**src/rtl/bnn_decrypt_loader.sv**
```systemverilog
// bnn_decrypt_loader: feeds cipher bytes to the byte decryptor, packs plain bytes into weight words.
// Optional DEC_TIMEOUT_EN adds a dec_done watchdog with sticky err.
module bnn_decrypt_loader #(
    parameter int WORD_BYTES     = 4,
    parameter int FIFO_DEPTH     = 4,
    parameter int TIMEOUT_CYCLES = 64
) (
    input  logic                          clk,
    input  logic                          rst,
    input  logic                          cin_valid,
    input  logic [7:0]                    cin_data,
    output logic                          cin_ready,
    input  logic                          flush,
    output logic                          dec_start,
    output logic [7:0]                    dec_cipher,
    input  logic [7:0]                    dec_plain,
    input  logic                          dec_done,
    output logic                          w_valid,
    output logic [8*WORD_BYTES-1:0]       w_data,
    input  logic                          w_ready,
    output logic [$clog2(FIFO_DEPTH):0]   fifo_count,
    output logic                          busy,
    output logic                          err
);
    localparam int WW = 8 * WORD_BYTES;
    localparam int BW = $clog2(WORD_BYTES);
    localparam int PW = $clog2(FIFO_DEPTH);
    localparam int CW = PW + 1;

    localparam logic [1:0] S_IDLE      = 2'd0;
    localparam logic [1:0] S_WAIT_DONE = 2'd1;
    localparam logic [1:0] S_WAIT_CLR  = 2'd2;
    localparam logic [1:0] S_FLUSH     = 2'd3;

    localparam logic [BW-1:0] LAST_IDX = BW'(WORD_BYTES - 1);

    logic [1:0]    state;
    logic [BW-1:0] byte_idx;
    logic [WW-1:0] asm_q;
    logic [WW-1:0] asm_lane;
    logic          flush_pending;
    logic [WW-1:0] mem [FIFO_DEPTH];
    logic [PW-1:0] wr_ptr;
    logic [PW-1:0] rd_ptr;
    logic [CW-1:0] count;
    logic          accept;
    logic          done_take;
    logic          push;
    logic          pop;
    logic [WW-1:0] push_data;
    logic          timeout;

    assign cin_ready = !rst && (state == S_IDLE) && !flush_pending
                       && (count < CW'(FIFO_DEPTH));
    assign accept    = cin_valid && cin_ready;
    assign done_take = (state == S_WAIT_DONE) && dec_done;
    assign push      = (done_take && (byte_idx == LAST_IDX)) || (state == S_FLUSH);
    assign push_data = (state == S_FLUSH) ? asm_q : asm_lane;
    assign pop       = w_valid && w_ready;
    assign w_valid   = (count != '0);
    assign w_data    = mem[rd_ptr];
    assign fifo_count = count;
    assign busy      = (state != S_IDLE) || (byte_idx != '0);

    // Assembly word with the incoming plain byte dropped into its lane
    always_comb begin
        asm_lane = asm_q;
        asm_lane[{byte_idx, 3'b000} +: 8] = dec_plain;
    end

`ifdef DEC_TIMEOUT_EN
    localparam int TW = $clog2(TIMEOUT_CYCLES + 1);
    logic [TW-1:0] tcnt;
    logic          err_q;

    assign timeout = (state == S_WAIT_DONE) && !dec_done
                     && (tcnt == TW'(TIMEOUT_CYCLES - 1));
    assign err = err_q;

    // Watchdog: count WAIT_DONE cycles without completion, latch err on expiry
    always_ff @(posedge clk) begin
        if (rst) begin
            tcnt  <= '0;
            err_q <= 1'b0;
        end else begin
            if ((state == S_WAIT_DONE) && !dec_done) tcnt <= tcnt + 1'b1;
            else tcnt <= '0;
            if (timeout) err_q <= 1'b1;
        end
    end
`else
    assign timeout = 1'b0;
    assign err     = 1'b0;
`endif

    // Sequencer FSM: one byte per decryptor round trip, flush serviced from IDLE
    always_ff @(posedge clk) begin
        if (rst) begin
            state         <= S_IDLE;
            byte_idx      <= '0;
            asm_q         <= '0;
            flush_pending <= 1'b0;
            dec_start     <= 1'b0;
            dec_cipher    <= '0;
        end else begin
            if (flush)
                flush_pending <= 1'b1;
            else if ((state == S_FLUSH) ||
                     ((state == S_IDLE) && flush_pending && (byte_idx == '0)))
                flush_pending <= 1'b0;
            unique case (state)
                S_IDLE: begin
                    if (accept) begin
                        dec_cipher <= cin_data;
                        dec_start  <= 1'b1;
                        state      <= S_WAIT_DONE;
                    end else if (flush_pending && (byte_idx != '0)) begin
                        state <= S_FLUSH;
                    end
                end
                S_WAIT_DONE: begin
                    if (dec_done) begin
                        dec_start <= 1'b0;
                        state     <= S_WAIT_CLR;
                        if (byte_idx == LAST_IDX) begin
                            byte_idx <= '0;
                            asm_q    <= '0;
                        end else begin
                            byte_idx <= byte_idx + 1'b1;
                            asm_q    <= asm_lane;
                        end
                    end else if (timeout) begin
                        dec_start <= 1'b0;
                        state     <= S_WAIT_CLR;
                    end
                end
                S_WAIT_CLR: begin
                    if (!dec_done) state <= S_IDLE;
                end
                S_FLUSH: begin
                    asm_q    <= '0;
                    byte_idx <= '0;
                    state    <= S_IDLE;
                end
                default: state <= S_IDLE;
            endcase
        end
    end

    // FIFO pointers and occupancy
    always_ff @(posedge clk) begin
        if (rst) begin
            wr_ptr <= '0;
            rd_ptr <= '0;
            count  <= '0;
        end else begin
            if (push) wr_ptr <= wr_ptr + 1'b1;
            if (pop)  rd_ptr <= rd_ptr + 1'b1;
            if (push && !pop)      count <= count + 1'b1;
            else if (pop && !push) count <= count - 1'b1;
        end
    end

    // FIFO storage, contents need no reset
    always_ff @(posedge clk) begin
        if (push) mem[wr_ptr] <= push_data;
    end
endmodule

```
**config.mk**
```make
export PLATFORM = ihp-sg13g2
export DESIGN_NAME = bnn_decrypt_loader
export DESIGN_NICKNAME = d
export VERILOG_FILES = /design/src/rtl/bnn_decrypt_loader.sv
export SDC_FILE = /design/constraint.sdc
export NUM_CORES = 1
export LEC_CHECK = 0
export ABC_AREA = 1
export BUFFER_PORTS_ARGS = -buffer_cell sg13g2_buf_2
export CORE_ASPECT_RATIO = 2
export CORE_MARGIN = 20
export CORE_UTILIZATION = 30
export DETAILED_ROUTE_END_ITERATION = 7
export PLACE_DENSITY_LB_ADDON = 0.05
export SLEW_MARGIN = 5
export SYNTH_ARGS = -nofsm -noshare
export SYNTH_HDL_FRONTEND = slang
export SYNTH_SLANG_ARGS = --single-unit
```
**constraint.sdc**
```tcl
create_clock -name clk -period 1.4 [get_ports clk]
set_clock_uncertainty 0.2 [all_clocks]
set_input_delay 0 -clock clk [delete_from_list [all_inputs] [get_ports clk]]
set_output_delay 0 -clock clk [all_outputs]
set_load 0.01 [all_outputs]
```
=== Word-level counts from Yosys, hierarchy flattened ===
Memory sizes are Yosys's and may differ from the RTL's. A register that Yosys moved wholly into a read port is not among the register bits.
Index checks and enable logic that the tools add are counted.
Widths: inputs -> output; s select.

* Word-level logic and storage cells: 83
* Memory bits (writable): 128
* Input port bits: 22
* Output and inout port bits: 48
* Memories: 1
* Bits in registers: 53

* Reduce and logical (&&, ||, !) cells: 32
* Add/subtract/negate cells: 6
* Order comparisons: 1
* Muxes and demuxes: 24
* Equal/unequal tests: 8
* Shifts and indexed selects: 2

{| class="wikitable"
|+ Memory list
! memory !! depth !! bits a word !! rd ports !! clocked after Yosys merged registers in !! wr ports !! RTL line !! RTL
|-
| mem || 4 || 32 || 1 || 1 || 1 || 42 || <nowiki>logic [WW-1:0] mem [FIFO_DEPTH];</nowiki>
|}

{| class="wikitable"
|+ Operators with widths
! cell !! count
|-
| $mux 32 || 3
|-
| $pmux 32 s2 || 1
|-
| $bwmux 32 || 1
|-
| $shift 8x7->32 const A || 1
|-
| $shiftx 8x7->32 || 1
|-
| $mux 2 || 8
|-
| $logic_and 1x1->1 || 12
|-
| $reduce_bool 2->1 || 6
|-
| $pmux 2 s4 || 1
|-
| $neg 5->7 || 1
|-
| $add 2x1->2 const B || 3
|-
| $eq 2x2->1 const B || 3
|-
| $mux 1 || 6
|-
| $mux 3 || 2
|-
| $ne 2x2->1 const B || 3
|-
| $reduce_and 3->1 || 2
|-
| $logic_not 1->1 || 4
|-
| $logic_not 2->1 || 2
|-
| $pmux 2 s2 || 1
|-
| $reduce_and 2->1 || 2
|-
| $add 3x1->3 const B || 1
|-
| $logic_or 1x1->1 || 3
|-
| $lt 3x3->1 const B || 1
|-
| $ne 3x2->1 const B || 1
|-
| other kinds (4) || 4
|}

=== Depth between registers and ports, before layout ===
Gate-level depths: netlist (run 1).

* Word-level depth: 8
* Depth in mapped cells: 11
* Gate-level depth less buffers: 8

=== Worst setup path after synthesis (run 1) ===
OpenSTA, ideal clock, no wires.

* Path kind: register to register
* From: register state[0]
* To: memory mem[0][15] (netlist name)
* Period minus slack after synthesis: 1.323 ns
* Path buffers: 2
* Setup slack: 0.077 ns
* Data required time: 1.078 ns
* Library setup time: 0.122 ns
* Stages on the path, launching flop included: 8
* Arrival: 1.001 ns
* Cell sequence: dfrbpq_1 -> buf_8 -> nand2_2 -> nand2_1 -> nand2_2 -> nor3_2 -> buf_8 -> mux2_1

* Cells in the longest elaborated chain, start to end: 6
* Elaborated cells between the ends (all ways): 8
* Classes of those cells: 2 x eq/ne; 3 x mux; 3 x reduce/logical

{| class="wikitable"
|+ Ends and longest elaborated chain
! what !! RTL line !! RTL
|-
| start, declared || 37 || <nowiki>logic [1:0] state;</nowiki>
|-
| start signal, assigned || 99 || <nowiki>state <= S_IDLE;</nowiki>
|-
| start signal, assigned || 116 || <nowiki>state <= S_WAIT_DONE;</nowiki>
|-
| start signal, assigned || 118 || <nowiki>state <= S_FLUSH;</nowiki>
|-
| $eq 2x1->1 || 56 || <nowiki>assign done_take = (state == S_WAIT_DONE) && dec_done;</nowiki>
|-
| $logic_and 1x1->1 || 56 ||
|-
| $logic_and 1x1->1 || 57 || <nowiki>assign push = (done_take && (byte_idx == LAST_IDX)) || (state == S_FLUSH);</nowiki>
|-
| $logic_or 1x1->1 || 57 ||
|-
| $mux 1 || 166 || <nowiki>if (push) mem[wr_ptr] <= push_data;</nowiki>
|-
| $mux 1 (not written as such) || 166 ||
|-
| end, declared || 42 ||
|}

Parallel ways exist; a longest one is shown, timed or not.

=== Final worst setup path (run 1) ===
* From: register state[0]
* To: memory mem[1][18] (netlist name)

Same word-level chain as after synthesis.

==> impl_metrics.yaml, run 1 <==
run_status:
  status: "finished with violations"
  violations: "fanout limit"
die:
  core_sq_um: 53700
  dieArea_sq_um: 76200
  dieWidth_microns: 205
  io_pins: 70
  die_h_microns: 371
  start_util_pct: 30.6
  tap_cells: 0
  num_rows: 86
cells_and_area:
  drive_gt1_share_pct: 19.9
  final_nets: 1496
  diodes: 0
  syn_to_final_growth_pct: 42.9
  multi_input_area_sq_um: 6230
  regArea_sq_um: 8970
  fillers: 3335
  design_area_sq_um: 23500
clock_network:
  cts.sinks: 183
  path_clk_slew_ps: 20
  numCtsBuffers: 49
  cts_buffer_depth: 3
  clock-root-buffer: "buf_16"
  ctsHtreeMaxLevel: 5
  cts_tree: "done"
  clock_latency_ps: 300
yosys:
  synth_top_area_cell: "dfrbpq_1"
  synth_comb_area_leader: "compound AO/OA/AOI/OAI gates"
  synth_area_leaders: "dfrbpq_1 (55%), nand2_1 (10%), a21oi_1 (7.1%)"
  ys_top_cells_by_count: "nand2_1 (234), dfrbpq_1 (183), a21oi_1 (128)"
  synth_ff_type: "dfrbpq_1"
  synth_compound_area_share_pct: 15.0
  yosysSeqAreaShare_pct: 54.6
  synthCells: 1009
  yosysWarnings: 1
  avgSynthCellArea_sq_um: 16.3
  synth-seq-cells: 183
  synth_xor_area_share_pct: 0.0884
  synth_most_common_cell: "nand2_1"
  synth.top_cell.area_share_pct: 54.6
  synth_area_sq_um: 16400
  synth_cell_type_count: 26
  synth-simple-area-share_pct: 14.7
  synthMuxAreaShare_pct: 7.07
timing:
  drv_slew: 0
  tightest_slew_ps: 271
  layout_min_cycle_time_ps: 1380
  hold_viol: 0
  setup_viol: 0
  timing.fmax_mhz: 727
  finalCritPeriodShare_pct: 98.3
  rsz0062_at_grt: "yes"
  worst_hold_slack_ps: 44.2
  relSlewSlack_pct: 89.2
  drv_fanout: 1
critical_path:
  crit_slowest_cell: "dfrbpq_2"
  crit_path_start_kind: "register"
  r2r_end: "mem[1][18]"
  cp_max_fo: 7
  r2r_cells: 11
  cpPeakStageDelay_ps: 190
  critPathKind: "register to register"
  crit_required_ps: 1380
  reg2reg_slack_ps: 20
  path_cells: "nand2_2 -> nand2_2 -> nand2_2 -> inv_2 -> nand2_2 -> nor2_2 -> buf_8 -> buf_16 -> buf_2 -> nand2_1 -> o21ai_1"
  cp_data_arrival_time_ps: 1350
  r2r-start: "state[0]"
  path_common_cell: "nand2_2"
  end_kind: "register"
job:
  drv_cap: 0
place:
  globalplace.congestion: 0.516
  dp_hpwl_microns: 28200
  io_buffer_count: 68
  placement.cell_area_sq_um: 19700
global_routing:
  grt_usage_pct: 6.72
  first_global_vias: 8039
  grt_start_max_net_pins: 17
  grt_pass1_wl_microns: 56300
  overflow: 0
  grt_antenna_before_repair: 0
routing:
  post_drt_wl_per_cell_microns: 24.9
  routed_wl_microns: 36900
  first_pass_iters: 4
  vias: 7572
  final_antenna_net_count: 0
  metal4_wirelength_microns: 560
  metal3_length_microns: 14500
  via_per_inst: 5.11
  drtIter0Drc: 256
  route.detailed.drc: 0
  wl_metal2_microns: 21900
worst_hold_path:
  hold_depth: 3
  hold_path_class: "primary input to register"
  min_from: "rst"
power_and_ir_drop:
  p_leak_uw: 2.05
  ir_drop_mv: 28.6
  power.density_nw_per_um2: 749
[stage by stage]
stage	utilization, %	TNS, ps	cells	worst slack (ps)	total power, uW
2_1_floorplan	-	0	1191	76.8	8700
3_3_place_gp	36.7	-724	1376	-62.2	10200
3_5_place_dp	36.7	-1240	1376	-81.3	10200
4_1_cts	42.0	0	1463	0.191	17500
5_1_grt	43.7	-442	1481	-36.4	18300
6_report	43.7	0	1481	24.1	17600
[registers in the layout (all words and copies together) (netlist names), named ones only]
signal and flops:
dec_cipher 8, dec_start 1, wr_ptr 2, rd_ptr 2, fifo_count 3, flush_pending 1, mem 128, asm_q 32
state 2, byte_idx 2
[cell usage in the layout, fill, tap and decap left out, types with 27 or more instances in the layout]
cell type and instances:
buf_1 90, a22oi_1 32, dfrbpq_1 179, o21ai_1 106, mux2_1 64, nand2_1 212, inv_1 121, tiehi 183
a21oi_1 118, buf_2 106, buf_16 63, nand2_2 27, buf_8 49
[area by class of cell]
cell class	instances	area share [%]
clock buffer	49	9.48
clock inverter	9	0.209
inverter	117	2.77
multi-input combinational	642	26.6
sequential	183	38.3
tie	184	5.69
timing repair buffer	297	17.0
[logic make-up (layout without fill, tap and decap cells)]
| group | after synthesis | after routing |
|---|---|---|
| mux | 64 | 64 |
| xor+xnor | 1 | 1 |
| other cells | 2 | 184 |
| buf+inv | 182 | 472 |
| compound gates | 266 | 266 |
| flops | 183 | 183 |
| simple gates | 311 | 311 |
[power breakdown]
part / internal [uW] / total, uW / switching (uW)
Combinational: 1450 / 3190 / 1750
Clock: 5090 / 7100 / 2020
Sequential: 7160 / 7260 / 102
[worst max path at each step]
stage,cells after the start,startpoint,endpoint
after floorplan,7,state[0],mem[0][15]
after global placement,8,byte_idx[1],mem[2][19]
after detailed placement,8,byte_idx[1],mem[2][19]
after CTS,9,byte_idx[1],mem[2][23]
after global routing,9,state[0],fifo_count[1]
final,11,state[0],mem[1][18]
[repair_timing]
item	in CTS	in global routing
setup buffers	8	18
pin swaps	4	12
hold buffers	21	0
gates resized for setup	27	108
setup endpoints to repair	73	139
endpoints found under the hold margin	78	0
[critical path: cells and delay by family (launching register included)]
kind,cells,cell delay (ps)
buffers and inverters,4,330
AO/OA/AOI/OAI,1,30
AND/OR/NAND/NOR,6,490
flip-flops,1,190
[metal layers]
layer	part of all wire (%)	track usage (%)	vias up
Metal1	-	-	4222
Metal2	59	18.1	3308
Metal3	39	9.67	42
Metal4	1.5	0	0
Metal5	0	0	-
Power figures use the tool's default switching activity.
==> run 2: changes to the inputs <==
CTS_BUF_LIST = sg13g2_buf_2 sg13g2_buf_4 sg13g2_buf_8   (was not set)
==> run 2 against run 1 <==
Effect of this change: the run still ends with fanout limit unresolved; non-clock buffer count increased by 3; register-to-register slack hardly changed; power is 15% lower; critical path type unchanged; largest cell class unchanged.
==> impl_metrics.yaml, run 2 (synthesis gave the netlist of run 1 again) <==
run_status:
  status: "finished with violations"
  violations: "fanout limit"
place:
  dp_hpwl_microns: 28200
  io_buffer_count: 68
  dp_slack_ps: -81.3
  globalplace.congestion: 0.516
  placement.cell_area_sq_um: 19700
power_and_ir_drop:
  power.density_nw_per_um2: 644
  power_uw: 14900
  p_seq_share_pct: 48.6
  p_sw_share_pct: 23.4
  pwr-share-comb_pct: 23.5
  p_leak_uw: 2.06
  ir_drop_mv: 11.5
  p_int_uw: 11400
  pwr-share-clk_pct: 27.8
  power.switching_uw: 3490
cells_and_area:
  largest_register_ffs: 128
  design_area_sq_um: 23200
  largestRegisters: "mem x128, asm_q x32, dec_cipher x8"
  regMostFlops: "mem"
  syn_to_final_growth_pct: 41.1
  diodes: 0
  final_nets: 1499
  fillers: 3376
  layout_commonest_cell: "tiehi"
  mostFrequentLayoutCells: "tiehi (183), nand2_1 (181), dfrbpq_1 (179), inv_1 (121)"
  drive_gt1_share_pct: 23.9
timing:
  rsz0062_at_grt: "yes"
  setup_viol: 0
  fin_tns_setup_ps: 0
  layout_min_cycle_time_ps: 1380
  drv_slew: 0
  tightest_slew_ps: 316
  timing.fmax_mhz: 725
  drv_fanout: 1
  worst_hold_slack_ps: 52.1
  relSlewSlack_pct: 87.4
  finalCritPeriodShare_pct: 98.5
  setup_ws_ps: 21.6
  hold_viol: 0
critical_path:
  end_kind: "register"
  cp_data_arrival_time_ps: 1360
  reg2reg_slack_ps: 20
  startpoint: "state[0]"
  critPathCapture: "mem[1][22]"
  cp_max_fo: 7
  crit_path_start_kind: "register"
  critPathKind: "register to register"
  r2r_end: "mem[1][22]"
  r2r-start: "state[0]"
  r2r_cells: 10
  crit_required_ps: 1380
worst_hold_path:
  hold_path_class: "primary input to register"
routing:
  vias: 7672
  route.detailed.drc: 0
  routed_wl_microns: 37100
  first_pass_iters: 4
  final_antenna_net_count: 0
  via_per_inst: 5.17
  drtIter0Drc: 277
  post_drt_wl_per_cell_microns: 25.0
clock_network:
  cts_buffer_depth: 3
  clock-root-buffer: "buf_8"
  cts_tree: "done"
  ctsHtreeMaxLevel: 5
  clock_latency_ps: 320
  numCtsBuffers: 49
  path_clk_slew_ps: 30
  cts.sinks: 183
die:
  num_rows: 86
  dieWidth_microns: 205
  core_sq_um: 53700
  tap_cells: 0
  io_pins: 70
  start_util_pct: 30.6
  dieArea_sq_um: 76200
  die_h_microns: 371
global_routing:
  grt_start_max_net_pins: 17
  grt_usage_pct: 6.69
  overflow: 0
  grt_pass1_wl_microns: 56100
  grt_antenna_before_repair: 0
  first_global_vias: 8054
job:
  drv_cap: 0
[run 2: final cells by class]
type	instances	area (sq um)	area share, %
repair buffers	300	4560	19.7
tie cells	184	1340	5.76
multi-input cells	642	6440	27.8
inverters	117	653	2.82
flip-flops and latches	183	8970	38.7
clock inverters	9	49.0	0.211
clock buffers	49	1160	4.99
[run 2: what timing repair did]
item,4_1_cts,5_1_grt
setup buffers,9,19
setup endpoints to repair,86,165
pin swaps,4,37
hold buffers,22,0
gates cloned,0,0
resized for setup,34,201
hold endpoints to repair,87,0
[run 2: metal layers]
metal	vias up	track usage, %	routed length (microns)	share of wire (%)
Metal4	0	0	364	0.98
Metal1	4239	-	-	-
Metal2	3389	18.0	22200	60
Metal3	44	9.70	14600	39
Metal5	-	0	0	0
[run 2: power groups by stage]
stage | Clock [uW] | Combinational (uW) | Sequential [uW]
finish | 4150 | 3510 | 7260
global route | 4480 | 3930 | 7270
CTS | 4250 | 3080 | 7250
detailed placement | 0 | 2920 | 7300
global placement | 0 | 2940 | 7300
floorplan | 0 | 1410 | 7290
[run 2: critical path, stage by stage (launching register included)]
cell	delay [ps]
dfrbpq_2	200
nand2_2	100
nand2_2	50
nand2_2	110
inv_2	50
nand2_2	70
nor2_2	110
buf_8	150
buf_16	100
nand2_2	40
o21ai_1	60
[run 2: how the worst min path moves through the flow]
stage | start | endpoint | slack, ps | cells past startpoint
after global routing | cin_data[3] | dec_cipher[3] | 20 | 4
final | cin_data[3] | dec_cipher[3] | 50 | 4
after global placement | rst | rd_ptr[1] | -30 | 2
after detailed placement | rst | register | -30 | 2
after floorplan | flush | flush_pending | -90 | 2
after CTS | cin_data[6] | dec_cipher[6] | 20 | 4
[run 2: metrics by stage]
step	util (%)	cells
after detailed placement	36.7	1376
after global placement	36.7	1376
after global routing	43.2	1484
final	43.2	1484
after CTS	40.1	1465
after floorplan	-	1191
